`src/rtl/mem_port_arbiter.sv`:
```
// mem_port_arbiter: buffers one pulse request per client channel and serialises them onto a single
// downstream memory port with one transaction outstanding. Define ARB_FIXED_PRIORITY_EN for lowest-index-first grants.
module mem_port_arbiter #(
    parameter int NCH    = 2,
    parameter int ADDR_W = 32,
    parameter int DATA_W = 32,
    localparam int SW    = DATA_W / 8
) (
    input  logic                  clk,
    input  logic                  rst,
    // Every handshake is a one-cycle pulse with no backpressure: a channel owns one slot, a request
    // into a busy slot is dropped and flagged in ch_overrun, and responses are never stalled.
    input  logic [NCH-1:0]        ch_request_enable,
    input  logic [NCH-1:0]        ch_req_mode,
    input  logic [NCH*ADDR_W-1:0] ch_req_addr,
    input  logic [NCH*DATA_W-1:0] ch_req_wdata,
    input  logic [NCH*SW-1:0]     ch_req_wstrb,
    output logic [NCH-1:0]        ch_response_enable,
    output logic [DATA_W-1:0]     ch_resp_data,
    output logic [NCH-1:0]        ch_overrun,
    output logic                  request_enable,
    output logic                  req_mode,
    output logic [ADDR_W-1:0]     req_addr,
    output logic [DATA_W-1:0]     req_wdata,
    output logic [SW-1:0]         req_wstrb,
    input  logic                  response_enable,
    input  logic [DATA_W-1:0]     resp_data,
    input  logic                  flush,
    output logic                  dbg_state
);

    localparam int CW = (NCH > 1) ? $clog2(NCH) : 1;

    typedef enum logic {S_IDLE = 1'b0, S_WAIT = 1'b1} state_t;

    state_t            state_q, state_d;
    logic [CW-1:0]     grant_q, sel;
    logic              found, start, done, aborted_q;
    logic [NCH-1:0]    pending_q, pending_d, pending_eff;
    logic [NCH-1:0]    inflight, release_m, overrun_set;

    logic              slot_mode  [NCH];
    logic [ADDR_W-1:0] slot_addr  [NCH];
    logic [DATA_W-1:0] slot_wdata [NCH];
    logic [SW-1:0]     slot_wstrb [NCH];

`ifndef ARB_FIXED_PRIORITY_EN
    logic [CW-1:0]     rr_last_q;
    logic [NCH-1:0]    rotated;
    logic [CW:0]       shamt;
    int                ch_idx;
`endif

    assign dbg_state = state_q;

    // A slot is free this cycle if it was empty, is being released, or is flushed while not in flight.
    always_comb begin
        inflight  = '0;
        release_m = '0;
        if (state_q == S_WAIT) inflight[grant_q] = 1'b1;
        done = (state_q == S_WAIT) && response_enable;
        if (done) release_m[grant_q] = 1'b1;
        pending_eff = pending_q & ~release_m & ~({NCH{flush}} & ~inflight);
        overrun_set = ch_request_enable & pending_eff;
        pending_d   = pending_eff | ch_request_enable;
    end

    always_comb begin
        found = 1'b0;
        sel   = '0;
`ifdef ARB_FIXED_PRIORITY_EN
        for (int k = 0; k < NCH; k++) begin
            if (!found && pending_q[k]) begin
                found = 1'b1;
                sel   = CW'(k);
            end
        end
`else
        // Rotate so bit 0 is the channel after the last one served, then take the first set bit.
        shamt   = {1'b0, rr_last_q} + (CW+1)'(1);
        rotated = NCH'({pending_q, pending_q} >> shamt);
        ch_idx  = 0;
        for (int k = 0; k < NCH; k++) begin
            if (!found && rotated[k]) begin
                found  = 1'b1;
                ch_idx = int'(rr_last_q) + 1 + k;
                if (ch_idx >= NCH) ch_idx = ch_idx - NCH;
                sel    = CW'(ch_idx);
            end
        end
`endif
        start = (state_q == S_IDLE) && found && !flush;
    end

    always_comb begin
        state_d = state_q;
        case (state_q)
            S_IDLE:  if (start) state_d = S_WAIT;
            S_WAIT:  if (response_enable) state_d = S_IDLE;
            default: state_d = S_IDLE;
        endcase
    end

    always_ff @(posedge clk or posedge rst) begin
        if (rst) begin
            state_q            <= S_IDLE;
            grant_q            <= '0;
            aborted_q          <= 1'b0;
            pending_q          <= '0;
            ch_overrun         <= '0;
            ch_response_enable <= '0;
            ch_resp_data       <= '0;
            request_enable     <= 1'b0;
            req_mode           <= 1'b0;
            req_addr           <= '0;
            req_wdata          <= '0;
            req_wstrb          <= '0;
`ifndef ARB_FIXED_PRIORITY_EN
            rr_last_q          <= CW'(NCH - 1);
`endif
        end else begin
            state_q            <= state_d;
            pending_q          <= pending_d;
            ch_overrun         <= ch_overrun | overrun_set;
            request_enable     <= start;
            ch_response_enable <= '0;
            if (start) begin
                req_mode  <= slot_mode[sel];
                req_addr  <= slot_addr[sel];
                req_wdata <= slot_wdata[sel];
                req_wstrb <= slot_wstrb[sel];
                grant_q   <= sel;
                aborted_q <= 1'b0;
            end
            if (state_q == S_WAIT && flush) aborted_q <= 1'b1;
            if (done) begin
                // An aborted transaction still retires its response, silently.
                if (!aborted_q && !flush) begin
                    ch_response_enable[grant_q] <= 1'b1;
                    ch_resp_data                <= resp_data;
                end
`ifndef ARB_FIXED_PRIORITY_EN
                rr_last_q <= grant_q;
`endif
            end
        end
    end

    always_ff @(posedge clk) begin
        for (int k = 0; k < NCH; k++) begin
            if (ch_request_enable[k] && !pending_eff[k]) begin
                slot_mode[k]  <= ch_req_mode[k];
                slot_addr[k]  <= ch_req_addr[k*ADDR_W +: ADDR_W];
                slot_wdata[k] <= ch_req_wdata[k*DATA_W +: DATA_W];
                slot_wstrb[k] <= ch_req_wstrb[k*SW +: SW];
            end
        end
    end

endmodule

```
`config.mk`:
```
export PLATFORM = asap7
export DESIGN_NAME = mem_port_arbiter
export DESIGN_NICKNAME = d
export VERILOG_FILES = /design/src/rtl/mem_port_arbiter.sv
export SDC_FILE = /design/constraint.sdc
export NUM_CORES = 1
export LEC_CHECK = 0
export BUFFER_PORTS_ARGS = -buffer_cell BUFx2_ASAP7_75t_R
export CAP_MARGIN = 20
export CORE_MARGIN = 2.5
export CORE_UTILIZATION = 45
export CORNER = TC
export CTS_CLUSTER_SIZE = 30
export DETAILED_ROUTE_END_ITERATION = 8
export PLACE_DENSITY_LB_ADDON = 0.2
export SETUP_SLACK_MARGIN = 50.0
export SLEW_MARGIN = 15
export SYNTH_ARGS = -nofsm -noshare
export SYNTH_HDL_FRONTEND = slang
export SYNTH_SLANG_ARGS = --single-unit
```
`constraint.sdc`:
```
# times in ps, capacitances in fF
create_clock -name clk -period 460 [get_ports clk]
set_clock_uncertainty 15 [all_clocks]
set_input_delay 0 -clock clk [delete_from_list [all_inputs] [get_ports clk]]
set_output_delay 0 -clock clk [all_outputs]
set_load 1 [all_outputs]
```
==> results of run 1 <==
cell families after synthesis:
group | after synthesis
DFF | 250
other | 1
AOI/OAI and AO/OA | 387
buffers and inverters | 272
and+or+nand+nor | 257
power by group through the flow:
stage	combinational, mW	clock [mW]	sequential, mW
floorplan	0.819	0	1.20
global placement	1.04	0	1.22
detailed placement	1.05	0	1.22
CTS	1.18	0.535	1.20
global route	1.38	0.557	1.23
finish	1.30	0.533	1.21
cell type report:
class / count / area, um2
Clock buffer: 56 / 7.68
Fill cell: 1641 / 105
Inverter: 180 / 7.93
Multi-Input combinational cell: 644 / 62.2
Sequential cell: 250 / 82.7
Tap cell: 138 / 4.02
Tie cell: 112 / 4.90
Timing Repair Buffer: 1045 / 77.5
layout by cell type, fill, tap and decap left out, types with 2 or more instances in the layout:
cell,instances
INVx1_ASAP7_75t_R,177
AND4x1_ASAP7_75t_R,69
BUFx6f_ASAP7_75t_R,10
DFFASRHQNx1_ASAP7_75t_R,112
INVx2_ASAP7_75t_R,2
OR2x2_ASAP7_75t_R,4
BUFx8_ASAP7_75t_R,29
TIEHIx1_ASAP7_75t_R,112
BUFx4_ASAP7_75t_R,3
OR4x1_ASAP7_75t_R,3
BUFx4f_ASAP7_75t_R,9
DFFHQNx1_ASAP7_75t_R,138
AOI21x1_ASAP7_75t_R,70
NAND2x1_ASAP7_75t_R,34
BUFx2_ASAP7_75t_R,1039
BUFx10_ASAP7_75t_R,2
AO21x1_ASAP7_75t_R,148
NOR2x1_ASAP7_75t_R,145
OA21x2_ASAP7_75t_R,102
AO21x2_ASAP7_75t_R,64
BUFx3_ASAP7_75t_R,8
per-layer routing:
metal	vias to the layer above	part of all wire, %
M1	5864	-
M2	8053	34
M3	1162	47
M4	213	13
M5	2	5.7
M6	0	0
M7	-	0
synthesized netlist by cell type:
| cell | number | area, um2 |
|---|---|---|
| INVx1_ASAP7_75t_R | 178 | 7.79 |
| TIEHIx1_ASAP7_75t_R | 1 | 0.0437 |
| OA21x2_ASAP7_75t_R | 102 | 10.4 |
| BUFx12f_ASAP7_75t_R | 7 | 1.84 |
| BUFx4f_ASAP7_75t_R | 1 | 0.117 |
| OA211x2_ASAP7_75t_R | 1 | 0.117 |
| DFFASRHQNx1_ASAP7_75t_R | 112 | 42.5 |
| AND4x1_ASAP7_75t_R | 69 | 7.04 |
| BUFx6f_ASAP7_75t_R | 10 | 1.46 |
| OR4x1_ASAP7_75t_R | 3 | 0.306 |
| AO21x2_ASAP7_75t_R | 63 | 6.43 |
| BUFx2_ASAP7_75t_R | 72 | 5.25 |
| DFFHQNx1_ASAP7_75t_R | 138 | 40.2 |
| AOI211x1_ASAP7_75t_R | 1 | 0.175 |
| INVx2_ASAP7_75t_R | 2 | 0.117 |
| NAND3x2_ASAP7_75t_R | 1 | 0.292 |
| NAND2x1_ASAP7_75t_R | 34 | 2.97 |
| BUFx3_ASAP7_75t_R | 2 | 0.175 |
| OAI21x1_ASAP7_75t_R | 1 | 0.117 |
| AOI21x1_ASAP7_75t_R | 70 | 8.16 |
| NOR2x1_ASAP7_75t_R | 145 | 12.7 |
| AO21x1_ASAP7_75t_R | 149 | 13.0 |
| OR2x2_ASAP7_75t_R | 4 | 0.350 |
| AND3x1_ASAP7_75t_R | 1 | 0.0875 |
critical path, cell delays in order, from the launching register on:
cell and delay, ps:
DFFASRHQNx1_ASAP7_75t_R 82, INVx2_ASAP7_75t_R 29, AO21x2_ASAP7_75t_R 31, BUFx3_ASAP7_75t_R 80, AND4x1_ASAP7_75t_R 54, BUFx2_ASAP7_75t_R 21, AO21x1_ASAP7_75t_R 14, BUFx2_ASAP7_75t_R 18
flip-flops by register name (all words and copies together) (netlist names):
register / count
aborted_q: 1
ch_overrun: 2
dbg_state: 1
slot_mode: 2
req_wstrb: 4
request_enable: 1
req_wdata: 32
slot_wstrb: 8
slot_wdata: 64
pending_q: 2
grant_q: 1
rr_last_q: 1
req_addr: 32
slot_addr: 64
ch_response_enable: 2
req_mode: 1
ch_resp_data: 32
stage by stage:
stage | hold WS [ps] | util [%] | setup WS (ps)
final | -50.5 | 70.1 | 73.4
after global routing | -56.2 | 70.1 | 60.8
after CTS | -89.6 | 61.6 | 96.4
after detailed placement | 10.6 | 52.4 | 109
after global placement | 10.2 | 52.4 | 112
after floorplan | -8.52 | - | 182
final timing paths:
check                                               end  slack (ps)  depth (start not counted)
max                          slot_addr[0][22]$_DFFE_PP_          73                          7
min                          slot_wdata[0][4]$_DFFE_PP_         -51                          5
max reg2reg                  slot_addr[0][22]$_DFFE_PP_          73                          7
min reg2reg                    req_wdata[3]$_DFFE_PP0P_          50                          2
max in group asynchronous         rr_last_q$_DFFE_PP1P_         339                          8
min in group asynchronous  ch_resp_data[11]$_DFFE_PP0P_         0.9                          8
==> results by stage, run 1 <==
Global routing:
- The first-pass GRT wire length is 6820 um.
- The layer flagged by global routing as most heavily used is M2.
- The overflow left after global routing is 0.
- For this run, global-route usage on M3 was measured as 16.5%.
- The M4 global-route usage is 3.93%.
- The largest net degree at the start of global routing is 88.
- The number of global-route vias before repair is 12.3k.
- The global-route usage over all layers is 9.02%.
- The M2 track demand over resource is 20.3%.

Route:
- The post-detailed-route wirelength per cell is 2.13 um.
- Detailed routing placed a total of 2450 um of wire on M3.
- The vias per cell is 6.31.
- For this run, the detailed router's first-pass iteration total came to 4.
- For this block, the routed nets add up to 5180 um of wire.
- The M4 wire length is 684 um.
- In the routed design, unresolved DRC markers number 0.
- The routed layout has 15.3k vias.
- After detailed routing, the wire length on M2 is 1740 um.
- The detail route stage leaves a number of antenna-violating nets equal to 0.
- The starting DRC count in detailed routing is 278.

Final layout:
- The diode insertion count for antenna repair is 0.
- Relative to the synthesized area, the layout overhead comes to 52.7%.
- The post-route cell area is 247 um2.
- Of the cells placed in the final design, the portion with a size suffix greater than 1 is 55.8%.
- After the flow finishes, the layout carries non-filler instances totaling 2425.
- The count of nets after finishing is 2439.

Floorplanning:
- The floorplan step defined a die boundary enclosing 574 um2.
- The core area is 352 um2.
- The die is 24.0 um tall.
- For this configuration, the core starts out at a cell density of 45.9%.
- For this design the top-level I/O count stands at 283.
- Measured along the x axis, the die boundary spans 24.0 um.
- The floorplan has 69 rows.

Timing:
- The final critical-path share of the clock period is 84.0%.
- The smallest clock period supported by the final layout is computed as 387 ps.
- The number of slew-limit violations in the final report came to 0.
- Headroom to the max-slew limit came out at 34.8%.
- Setup repair after global routing left no endpoint under its margin.
- The total setup violations reported at the end of the flow is 0.
- For the pin with the worst max-slew slack, the measured transition is 209 ps.
- Based on the critical path, the design can be clocked at up to 2590 MHz.
- The final number of hold-violating endpoints is 119.
- The final hold slack is -50.5 ps.
- The setup TNS after final layout is 0 ps.

Power:
- Dividing total power by cell area gives a power density of 12300 nW/um2.
- The total chip power is 3.05 mW.
- Internal power comes to 2.04 mW.
- The clock network accounts for 17.5% of the total power.
- The maximum vdd ir drop is 0.00357 V.
- Net switching is 32.9% of the power.
- Registers are responsible for 39.7% of the overall power.
- Summed over all cells, the static leakage comes to 191 nW.
- The net switching power is 1.00 mW.
- Per report_power, the combinational group accounts for 42.8% of the total.

CTS:
- In this run, CTS created clock tree buffers numbering 30.
- Buffers added to address setup during post-CTS repair amount to 0.
- The clock latency on the worst-skew pair is 103 ps.
- For this design, the CTS-stage hold fixing added 339 buffers.
- The clock-pin slew on the worst setup and hold paths is 16 ps.
- The number of H-tree levels is 1.
- The CTS tree is done.
- The buffer levels on the longest clock path is 3.
- The root buffer selected by CTS is BUFx4_ASAP7_75t_R.
- Clock tree synthesis found a total of 250 sinks.
- The count of instances resized after the clock tree is built is 0.

Min path:
- The worst hold path startpoint is ch_req_wdata[4].
- The path class of the lowest-slack min-delay path is in2reg.

Synthesis:
- The simple logic cell fraction of the synthesized area is 14.7%.
- The area of the mapped netlist is 162 um2.
- The synthesized netlist devotes 0% of its cell area to adder and majority cells.
- The number of different library cells used by synthesis comes to 24.
- Sequential cells were found to cover 51.2% of the synthesized design area.
- By area, the combinational part of the netlist is dominated by compound AO/OA/AOI/OAI gates.
- A synthesized cell averages 0.139 um2.
- The synthesized flop and latch total is 250.
- The synthesized netlist devotes 23.8% of its cell area to compound gates.
- The Yosys warning count is 1.
- The cell count after synthesis came out at 1167.
- Of the total synthesized cell area, the portion taken by XOR and XNOR cells is 0%.

Placed design:
- The placed instances occupy a cell area of 184 um2.
- The global placement routability congestion is 0.542.
- The number of buffer cells added on primary ports is 282.
- The half-perimeter wire length of the detailed placement result is 2870 um.
- Once placement completed, the tool counted placed cells totaling 1624.

Setup path:
- For the worst setup path, the data required time is 535 ps.
- The endpoint type of the worst setup path is a flip-flop.
- At the worst endpoint, the arrival time is 462 ps.
- The origin of the worst setup path is dbg_state$_DFF_PP0_.
- STA classifies the critical path startpoint as a flip-flop.
- The worst register-to-register path begins at dbg_state$_DFF_PP0_.
- The type of the setup path with the least slack is reg2reg.
- Of all nets on the critical path, the largest fanout is 70.

Job:
- Max-cap violations in this run came to 0.

Outcome:
- The run finished, with violations left.
- The final reports fail on negative hold slack.
Power figures use the tool's default switching activity.
==> run 2: changes to the inputs <==
--- a/config.mk
+++ b/config.mk
@@ -5,6 +5,7 @@
 export SDC_FILE = /design/constraint.sdc
 export NUM_CORES = 1
 export LEC_CHECK = 0
+export ABC_AREA = 1
 export BUFFER_PORTS_ARGS = -buffer_cell BUFx2_ASAP7_75t_R
 export CAP_MARGIN = 20
 export CORE_MARGIN = 2.5
==> constraint.sdc (replaced) <==
# times in ps, capacitances in fF
create_clock -name clk -period 322 [get_ports clk]
set_clock_uncertainty 15 [all_clocks]
set_input_delay 0 -clock clk [delete_from_list [all_inputs] [get_ports clk]]
set_output_delay 0 -clock clk [all_outputs]
set_load 1 [all_outputs]
==> run 2 against run 1 <==
Net effect: the flow finishes with violations (negative hold slack, negative setup slack); worst setup slack worse by 100 ps; power up 47%; synthesized cell count up 11%; design area up 16%; sequential power up 41%; register-to-register slack worse by 100 ps; core utilization up 6.6 points; combinational power up 52%; die area up 5.1%; global-route usage down 0.18 points; largest cell class is now non-clock buffers.
==> results by stage, run 2 <==
Global routing:
- The global-route usage over all layers is 8.84% (was 9.02%).
- The overflow left after global routing came to 0 (unchanged).
- The first-pass GRT wire length is 6930 um (was 6820 um).
- The largest net degree at the start of global routing is 62 (was 88).
- The number of global-route vias before repair is 12.8k (was 12.3k).

Route:
- The final routed DRC violation total is 0 (unchanged).
- The post-detailed-route wirelength per cell came to 2.19 um (was 2.13 um).
- The routed length on M3 is 3020 um (was 2450 um).
- The M4 wire length is 800 um (was 684 um).
- The detailed-route via count is 16.5k (was 15.3k).
- The post-route M2 wirelength came to 1850 um (was 1740 um).
- The vias per cell is 6.06 (was 6.31).
- The count of TritonRoute iterations in the first routing pass is 4 (unchanged).
- The wire length after detailed routing came to 5990 um (was 5180 um).
- The remaining antenna violation count is 0 (unchanged).
- The starting DRC count in detailed routing is 227 (was 278).

Synthesis:
- The synthesized instance count is 1292 (was 1167).
- Top cell types by occurrence after synthesis: NAND2x1_ASAP7_75t_R (415), INVx1_ASAP7_75t_R (253), DFFHQNx1_ASAP7_75t_R (138) (was INVx1_ASAP7_75t_R (178), AO21x1_ASAP7_75t_R (149), NOR2x1_ASAP7_75t_R (145)).
- The synthesized flop and latch total is 250 (unchanged).
- The Yosys warning count came to 1 (unchanged).
- The cell type contributing the most total cell area after synthesis is DFFASRHQNx1_ASAP7_75t_R (unchanged).
- The distinct cell type count of the synthesized netlist is 22 (was 24).
- The share of Yosys cell area claimed by the top area cell type came to 24.7% (was 26.3%).
- The fraction of registers with async set/reset is 44.8% (unchanged).
- The sequential area share after synthesis is 48.1% (was 51.2%).
- The main flop type after synthesis was DFFHQNx1_ASAP7_75t_R (unchanged).
- Top post-synthesis cells by area: DFFASRHQNx1_ASAP7_75t_R (25%), DFFHQNx1_ASAP7_75t_R (23%), NAND2x1_ASAP7_75t_R (21%) (was DFFASRHQNx1_ASAP7_75t_R (26%), DFFHQNx1_ASAP7_75t_R (25%), AO21x1_ASAP7_75t_R (8.1%)).
- The area of the mapped netlist is 172 um2 (was 162 um2).
- The most repeated cell in the gate-level netlist after synthesis is NAND2x1_ASAP7_75t_R (was INVx1_ASAP7_75t_R).
- The average footprint of a synthesized cell is 0.133 um2 (was 0.139 um2).

CTS:
- The number of sinks handled by clock tree synthesis is 250 (unchanged).
- The clock-pin slew on the worst setup and hold paths is 16 ps (about the same).
- The buffer levels on the longest clock path is 3 (unchanged).
- The root buffer selected by CTS is BUFx4_ASAP7_75t_R (unchanged).
- The number of H-tree levels came to 1 (unchanged).
- The CTS buffer count is 31 (was 30).
- The clock latency on the worst-skew pair came to 104 ps (was 103 ps).
- The CTS tree is done (unchanged).

Final layout:
- The post-synthesis to final-layout area growth is 66.7% (was 52.7%).
- The count of nets after finishing was 2738 (was 2439).
- The area occupied by multi-input gates is 78.4 um2 (was 62.2 um2).
- Most frequent cells in the layout: BUFx2_ASAP7_75t_R (1120), NAND2x1_ASAP7_75t_R (335), INVx1_ASAP7_75t_R (250) (was BUFx2_ASAP7_75t_R (1039), INVx1_ASAP7_75t_R (177), AO21x1_ASAP7_75t_R (148)).
- The diode insertion count for antenna repair is 0 (unchanged).
- The post-layout instance count excluding filler cells is 2728 (was 2425).
- The filler cell count in the final layout was 1491 (was 1641).
- Top Registers: slot_addr: 64 flops, slot_wdata: 64 flops (unchanged).
- The commonest non-fill, non-tap cell in the layout is BUFx2_ASAP7_75t_R (unchanged).
- The fraction of layout instances using a drive strength above 1 is 55.3% (was 55.8%).
- The sequential standard cell area is 82.7 um2 (unchanged).

Floorplanning:
- The core area is 374 um2 (was 352 um2).
- The width of the chip is 24.6 um (was 24.0 um).
- The chip height is 24.6 um (was 24.0 um).
- The area enclosed by the die boundary is 603 um2 (was 574 um2).
- The number of top-level pins is 283 (unchanged).
- The initial core utilization came to 46.1% (was 45.9%).
- The number of standard-cell rows in the floorplan is 71 (was 69).

Timing:
- The final number of hold-violating endpoints is 85 (was 119).
- The final hold slack is -61.4 ps (was -50.5 ps).
- The actual transition at the worst max-transition pin was 243 ps (was 209 ps).
- The final critical-path share of the clock period was 109% (was 84.0%).
- The setup TNS after final layout is -307 ps (was 0 ps).
- The number of slew-limit violations in the final report came to 0 (unchanged).
- The worst path setup slack after routing came to -28.3 ps (was 73.4 ps).
- RSZ-0062 raised after global routing: yes (was no).
- The tightest slew margin relative to the limit was 24.1% (was 34.8%).
- The maximum achievable frequency is 2850 MHz (was 2590 MHz).
- The total setup violations reported at the end of the flow is 20 (was 0).
- The shortest clock period the worst path allows after layout was 350 ps (was 387 ps).

Min path:
- The path class of the lowest-slack min-delay path is in2reg (unchanged).
- The sink of the worst hold path is slot_wdata[0][11]$_DFFE_PP_ (was slot_wdata[0][4]$_DFFE_PP_).
- The worst hold path startpoint is ch_req_wdata[11] (was ch_req_wdata[4]).
- The worst hold path stage count was 5 (unchanged).

Outcome:
- Run status: finished with violations (unchanged).
- Violated checks: negative hold slack, negative setup slack (was negative hold slack).

Power:
- The maximum vdd ir drop is 0.00600 V (was 0.00357 V).
- The standby leakage power is 231 nW (was 191 nW).
- The cell area power density was 15700 nW/um2 (was 12300 nW/um2).

Setup path:
- The element type at the critical path start was a flip-flop (unchanged).
- The reg-to-reg critical path startpoint is pending_q[1]$_DFF_PP0_ (was dbg_state$_DFF_PP0_).
- The data arrival at the endpoint of the critical path is 414 ps (was 462 ps).
- The logic depth of the worst register-to-register path is 5 (was 7).
- The worst-path cell with the longest stage delay is DFFASRHQNx1_ASAP7_75t_R (unchanged).
- The reg-to-reg setup timing slack came to -28 ps (was 73 ps).
- The delay of the slowest cell on the worst path is 69 ps (was 82 ps).
- Critical path cell sequence: INVx1 > OA21x2 > BUFx24 > AND2x2 > OAI22x1 (was INVx2 > AO21x2 > BUFx3 > AND4x1 > BUFx2 > AO21x1 > BUFx2).
- The endpoint type of the worst setup path is a flip-flop (unchanged).
- The critical-path maximum fanout came to 61 (was 70).
- The critical path required time is 385 ps (was 535 ps).
- The end of the worst register-to-register path is req_addr[0]$_DFFE_PP0P_ (was slot_addr[0][22]$_DFFE_PP_).
- The type of the setup path with the least slack is reg2reg (unchanged).

Placed design:
- The half-perimeter wire length of the detailed placement result was 2920 um (was 2870 um).
- The number of buffer cells added on primary ports was 282 (unchanged).
- The global placement routability congestion was 0.543 (was 0.542).
- The post-placement worst setup slack is 28.6 ps (was 109 ps).
- The total placed cells including tap cells is 1783 (was 1624).

Job:
- The number of maximum-capacitance violations is 0 (unchanged).
==> run 2: cells by family after synthesis <==
kind of cell | share of synthesized area [%]
other | 0.0254
AOI/OAI and AO/OA | 13.8
buffers and inverters | 9.73
DFF | 48.1
and+or+nand+nor | 28.4
==> run 2: stage by stage <==
step / power, mW / utilization (%) / cell area (um2)
finish: 4.50 / 76.8 / 287
global route: 4.63 / 76.8 / 287
CTS: 4.15 / 64.2 / 240
detailed placement: 3.22 / 53.6 / 200
global placement: 3.20 / 53.6 / 200
floorplan: 2.79 / - / 177
==> run 2: layout make-up <==
class                           instances  share of cell area, %
Clock buffer                           55                   2.82
Clock inverter                          2                 0.0508
Inverter                              255                   3.93
Multi-Input combinational cell        719                   27.3
Sequential cell                       250                   28.8
Tap cell                              142                   1.44
Tie cell                              112                   1.71
Timing Repair Buffer                 1193                   33.9
==> run 2: worst max-delay path by stage <==
stage,startpoint,endpoint,slack (ps),depth (start not counted)
2_1_floorplan,dbg_state$_DFF_PP0_,req_addr[0]$_DFFE_PP0P_,42,6
3_3_place_gp,dbg_state$_DFF_PP0_,slot_addr[0][25]$_DFFE_PP_,32,7
3_5_place_dp,dbg_state$_DFF_PP0_,slot_addr[0][24]$_DFFE_PP_,29,7
4_1_cts,dbg_state$_DFF_PP0_,slot_addr[1][22]$_DFFE_PP_,47,9
5_1_grt,pending_q[1]$_DFF_PP0_,req_addr[0]$_DFFE_PP0P_,-12,5
6_report,pending_q[1]$_DFF_PP0_,req_addr[0]$_DFFE_PP0P_,-28,5
==> run 2: repair_timing <==
action,4_1_cts,5_1_grt
hold endpoints to repair,362,174
gates cloned,9,22
resized for setup,46,166
endpoints found under the setup margin,238,218
pin swaps,7,71
hold buffers,374,456
setup buffers,9,18
==> run 2: power breakdown <==
group | switching, mW | internal (mW)
logic | 1.05 | 0.935
clock network | 0.347 | 0.460
registers | 0.233 | 1.47
==> run 2: worst max-delay path: cells and delay by family (launching register included) <==
kind / cells / cell delay (ps)
AOI/OAI and AO/OA: 2 / 49
and+or+nand+nor: 1 / 60
buffers and inverters: 2 / 57
DFF: 1 / 69
==> run 2: per-layer routing <==
metal | vias up | track usage [%] | part of all wire (%)
M7 | - | 0 | 0
M6 | 0 | 0 | 0
M5 | 4 | 3.28 | 5.2
M4 | 265 | 3.39 | 13
M3 | 1208 | 17.4 | 50
M2 | 8782 | 19.1 | 31
M1 | 6263 | - | -
==> run 3: changes to the inputs <==
--- a/config.mk
+++ b/config.mk
@@ -8,6 +8,7 @@
 export ABC_AREA = 1
 export BUFFER_PORTS_ARGS = -buffer_cell BUFx2_ASAP7_75t_R
 export CAP_MARGIN = 20
+export CORE_ASPECT_RATIO = 1.1
 export CORE_MARGIN = 2.5
 export CORE_UTILIZATION = 45
 export CORNER = TC
==> run 3 against run 2 <==
Net effect: the flow finishes with violations (negative hold slack); fmax grew 21%; clock power shrank 6.1%; final cell count grew 0.62%; die area is essentially flat; combinational power shrank 5%; register-to-register slack gained 62 ps; hold slack lost 0.50 ps; worst setup slack gained 62 ps; critical path depth grew 4; largest cell class unchanged; largest power group unchanged.
==> results by stage, run 3 (synthesized netlist as in run 2, its figures left out) <==
Outcome:
- Run status: finished with violations (unchanged).
- Violated checks: negative hold slack (was negative hold slack, negative setup slack).

Placed design:
- The post-detailed-placement cell area came to 201 um2 (was 200 um2).
- The total placed cells including tap cells is 1802 (was 1783).
- The number of buffer cells added on primary ports is 282 (unchanged).
- The half-perimeter wire length of the detailed placement result is 3080 um (was 2920 um).
- The global placement routability congestion came to 0.549 (was 0.543).

CTS:
- The CTS buffer count came to 31 (unchanged).
- The CTS tree is done (unchanged).
- The clock-pin slew on the worst setup and hold paths came to 16 ps (about the same).
- The number of sinks handled by clock tree synthesis is 250 (unchanged).
- The buffer levels on the longest clock path is 3 (unchanged).
- The root buffer selected by CTS was BUFx4_ASAP7_75t_R (unchanged).
- The number of H-tree levels is 1 (unchanged).
- The clock latency on the worst-skew pair is 103 ps (was 104 ps).

Final layout:
- Most frequent cells in the layout: BUFx2_ASAP7_75t_R (1133), NAND2x1_ASAP7_75t_R (373), INVx1_ASAP7_75t_R (252) (was BUFx2_ASAP7_75t_R (1120), NAND2x1_ASAP7_75t_R (335), INVx1_ASAP7_75t_R (250)).
- The post-route cell area is 283 um2 (was 287 um2).
- The fraction of layout instances using a drive strength above 1 was 53.9% (was 55.3%).
- The diode insertion count for antenna repair is 0 (unchanged).
- The post-synthesis to final-layout area growth came to 64.5% (was 66.7%).
- Top Registers: slot_addr: 64 flops, slot_wdata: 64 flops (unchanged).
- The count of nets after finishing is 2747 (was 2738).
- The commonest non-fill, non-tap cell in the layout is BUFx2_ASAP7_75t_R (unchanged).
- The filler cell count in the final layout is 1580 (was 1491).
- The post-layout instance count excluding filler cells is 2745 (was 2728).

Route:
- The vias per cell came to 5.94 (was 6.06).
- The starting DRC count in detailed routing is 229 (was 227).
- The wire length after detailed routing is 5750 um (was 5990 um).
- The count of TritonRoute iterations in the first routing pass is 4 (unchanged).
- The final routed DRC violation total was 0 (unchanged).
- The remaining antenna violation count was 0 (unchanged).
- The detailed-route via count was 16.3k (was 16.5k).
- The post-detailed-route wirelength per cell was 2.09 um (was 2.19 um).

Job:
- The number of maximum-capacitance violations is 0 (unchanged).

Timing:
- The maximum achievable frequency came to 3460 MHz (was 2850 MHz).
- The number of slew-limit violations in the final report is 0 (unchanged).
- The final hold slack is -61.9 ps (was -61.4 ps).
- The final critical-path share of the clock period is 89.7% (was 109%).
- RSZ-0062 raised after global routing: yes (unchanged).
- The shortest clock period the worst path allows after layout is 289 ps (was 350 ps).
- The tightest slew margin relative to the limit is 36.0% (was 24.1%).
- The total setup violations reported at the end of the flow is 0 (was 20).
- The final number of hold-violating endpoints is 70 (was 85).
- The setup TNS after final layout came to 0 ps (was -307 ps).
- The actual transition at the worst max-transition pin is 205 ps (was 243 ps).

Floorplanning:
- The width of the chip is 23.6 um (was 24.6 um).
- The area enclosed by the die boundary came to 603 um2 (about the same).
- The core area was 376 um2 (was 374 um2).
- The chip height is 25.5 um (was 24.6 um).
- The number of standard-cell rows in the floorplan is 75 (was 71).
- The number of top-level pins is 283 (unchanged).
- The initial core utilization was 45.8% (was 46.1%).

Power:
- The total chip power came to 4.35 mW (was 4.50 mW).
- The cell area power density is 15300 nW/um2 (was 15700 nW/um2).
- The maximum vdd ir drop is 0.00534 V (was 0.00600 V).
- The standby leakage power came to 226 nW (was 231 nW).

Global routing:
- The largest net degree at the start of global routing is 64 (was 62).
- The first-pass GRT wire length is 6760 um (was 6930 um).
- The number of global-route vias before repair came to 12.6k (was 12.8k).
- The overflow left after global routing is 0 (unchanged).
- The global-route usage over all layers is 8.66% (was 8.84%).

Setup path:
- The endpoint type of the worst setup path was a flip-flop (unchanged).
- The type of the setup path with the least slack is reg2reg (unchanged).
- The data arrival at the endpoint of the critical path is 364 ps (was 414 ps).
- The critical path required time is 397 ps (was 385 ps).
- The element type at the critical path start is a flip-flop (unchanged).
- The critical-path maximum fanout came to 13 (was 61).

Min path:
- The path class of the lowest-slack min-delay path is in2reg (unchanged).
==> run 3: cell types whose count changed in the layout (fill, tap and decap cells not counted), sizes merged <==
cell / previous run / this run
BUF: 1248 / 1259
INV: 257 / 255
==> run 3: path summary, 6_finish.rpt <==
check,start,to,slack [ps],depth (start not counted)
max,dbg_state$_DFF_PP0_,slot_wdata[0][27]$_DFFE_PP_,33,9
min,ch_req_wdata[44],slot_wdata[1][12]$_DFFE_PP_,-62,5
max reg2reg,dbg_state$_DFF_PP0_,slot_wdata[0][27]$_DFFE_PP_,33,9
min reg2reg,ch_resp_data[17]$_DFFE_PP0P_,ch_resp_data[17]$_DFFE_PP0P_,41,1
max in group asynchronous,rst,rr_last_q$_DFFE_PP1P_,127,9
min in group asynchronous,rst,req_wdata[5]$_DFFE_PP0P_,25,9
==> run 3: routing by layer <==
layer  wire (um)  GRT usage (%)
M7             0              0
M6             0              0
M5           279           2.93
M4           657           3.52
M3          2940           17.5
M2          1870           18.4
==> run 3: worst max-delay path, cell delays in order (launching register included) <==
cell and delay, ps:
DFFASRHQNx1_ASAP7_75t_R 73, BUFx3_ASAP7_75t_R 30, NOR2x2_ASAP7_75t_R 14, BUFx6f_ASAP7_75t_R 20
NAND2x2_ASAP7_75t_R 8, AOI21x1_ASAP7_75t_R 14, BUFx10_ASAP7_75t_R 32, BUFx12f_ASAP7_75t_R 30
NAND2x1_ASAP7_75t_R 15, NAND2x1_ASAP7_75t_R 16
==> run 3: cell type report <==
type / count / area [um2] / area share [%]
Clock buffer: 57 / 7.68 / 2.71
Inverter: 255 / 11.2 / 3.97
Multi-Input combinational cell: 719 / 75.2 / 26.6
Sequential cell: 250 / 82.7 / 29.2
Tap cell: 150 / 4.37 / 1.55
Tie cell: 112 / 4.90 / 1.73
Timing Repair Buffer: 1202 / 97.0 / 34.3
==> run 3: power by group <==
part	switching [mW]	total [mW]	internal [mW]
Sequential	0.226	1.70	1.48
Combinational	0.997	1.88	0.888
Clock	0.334	0.759	0.425
==> run 3: per-stage QoR <==
stage                     setup slack (ps)  util (%)
after floorplan                       41.7         -
after global placement                33.9      53.5
after detailed placement              27.6      53.5
after CTS                             45.1      63.1
after global routing                  31.2      75.3
final                                 33.2      75.3
==> run 3: what timing repair did <==
item / in CTS / in global routing
setup buffers: 4 / 23
endpoints found under the setup margin: 215 / 212
gates resized for setup: 13 / 138
hold endpoints to repair: 362 / 172
pin swaps: 1 / 52
hold buffers: 375 / 460
cloned: 1 / 23
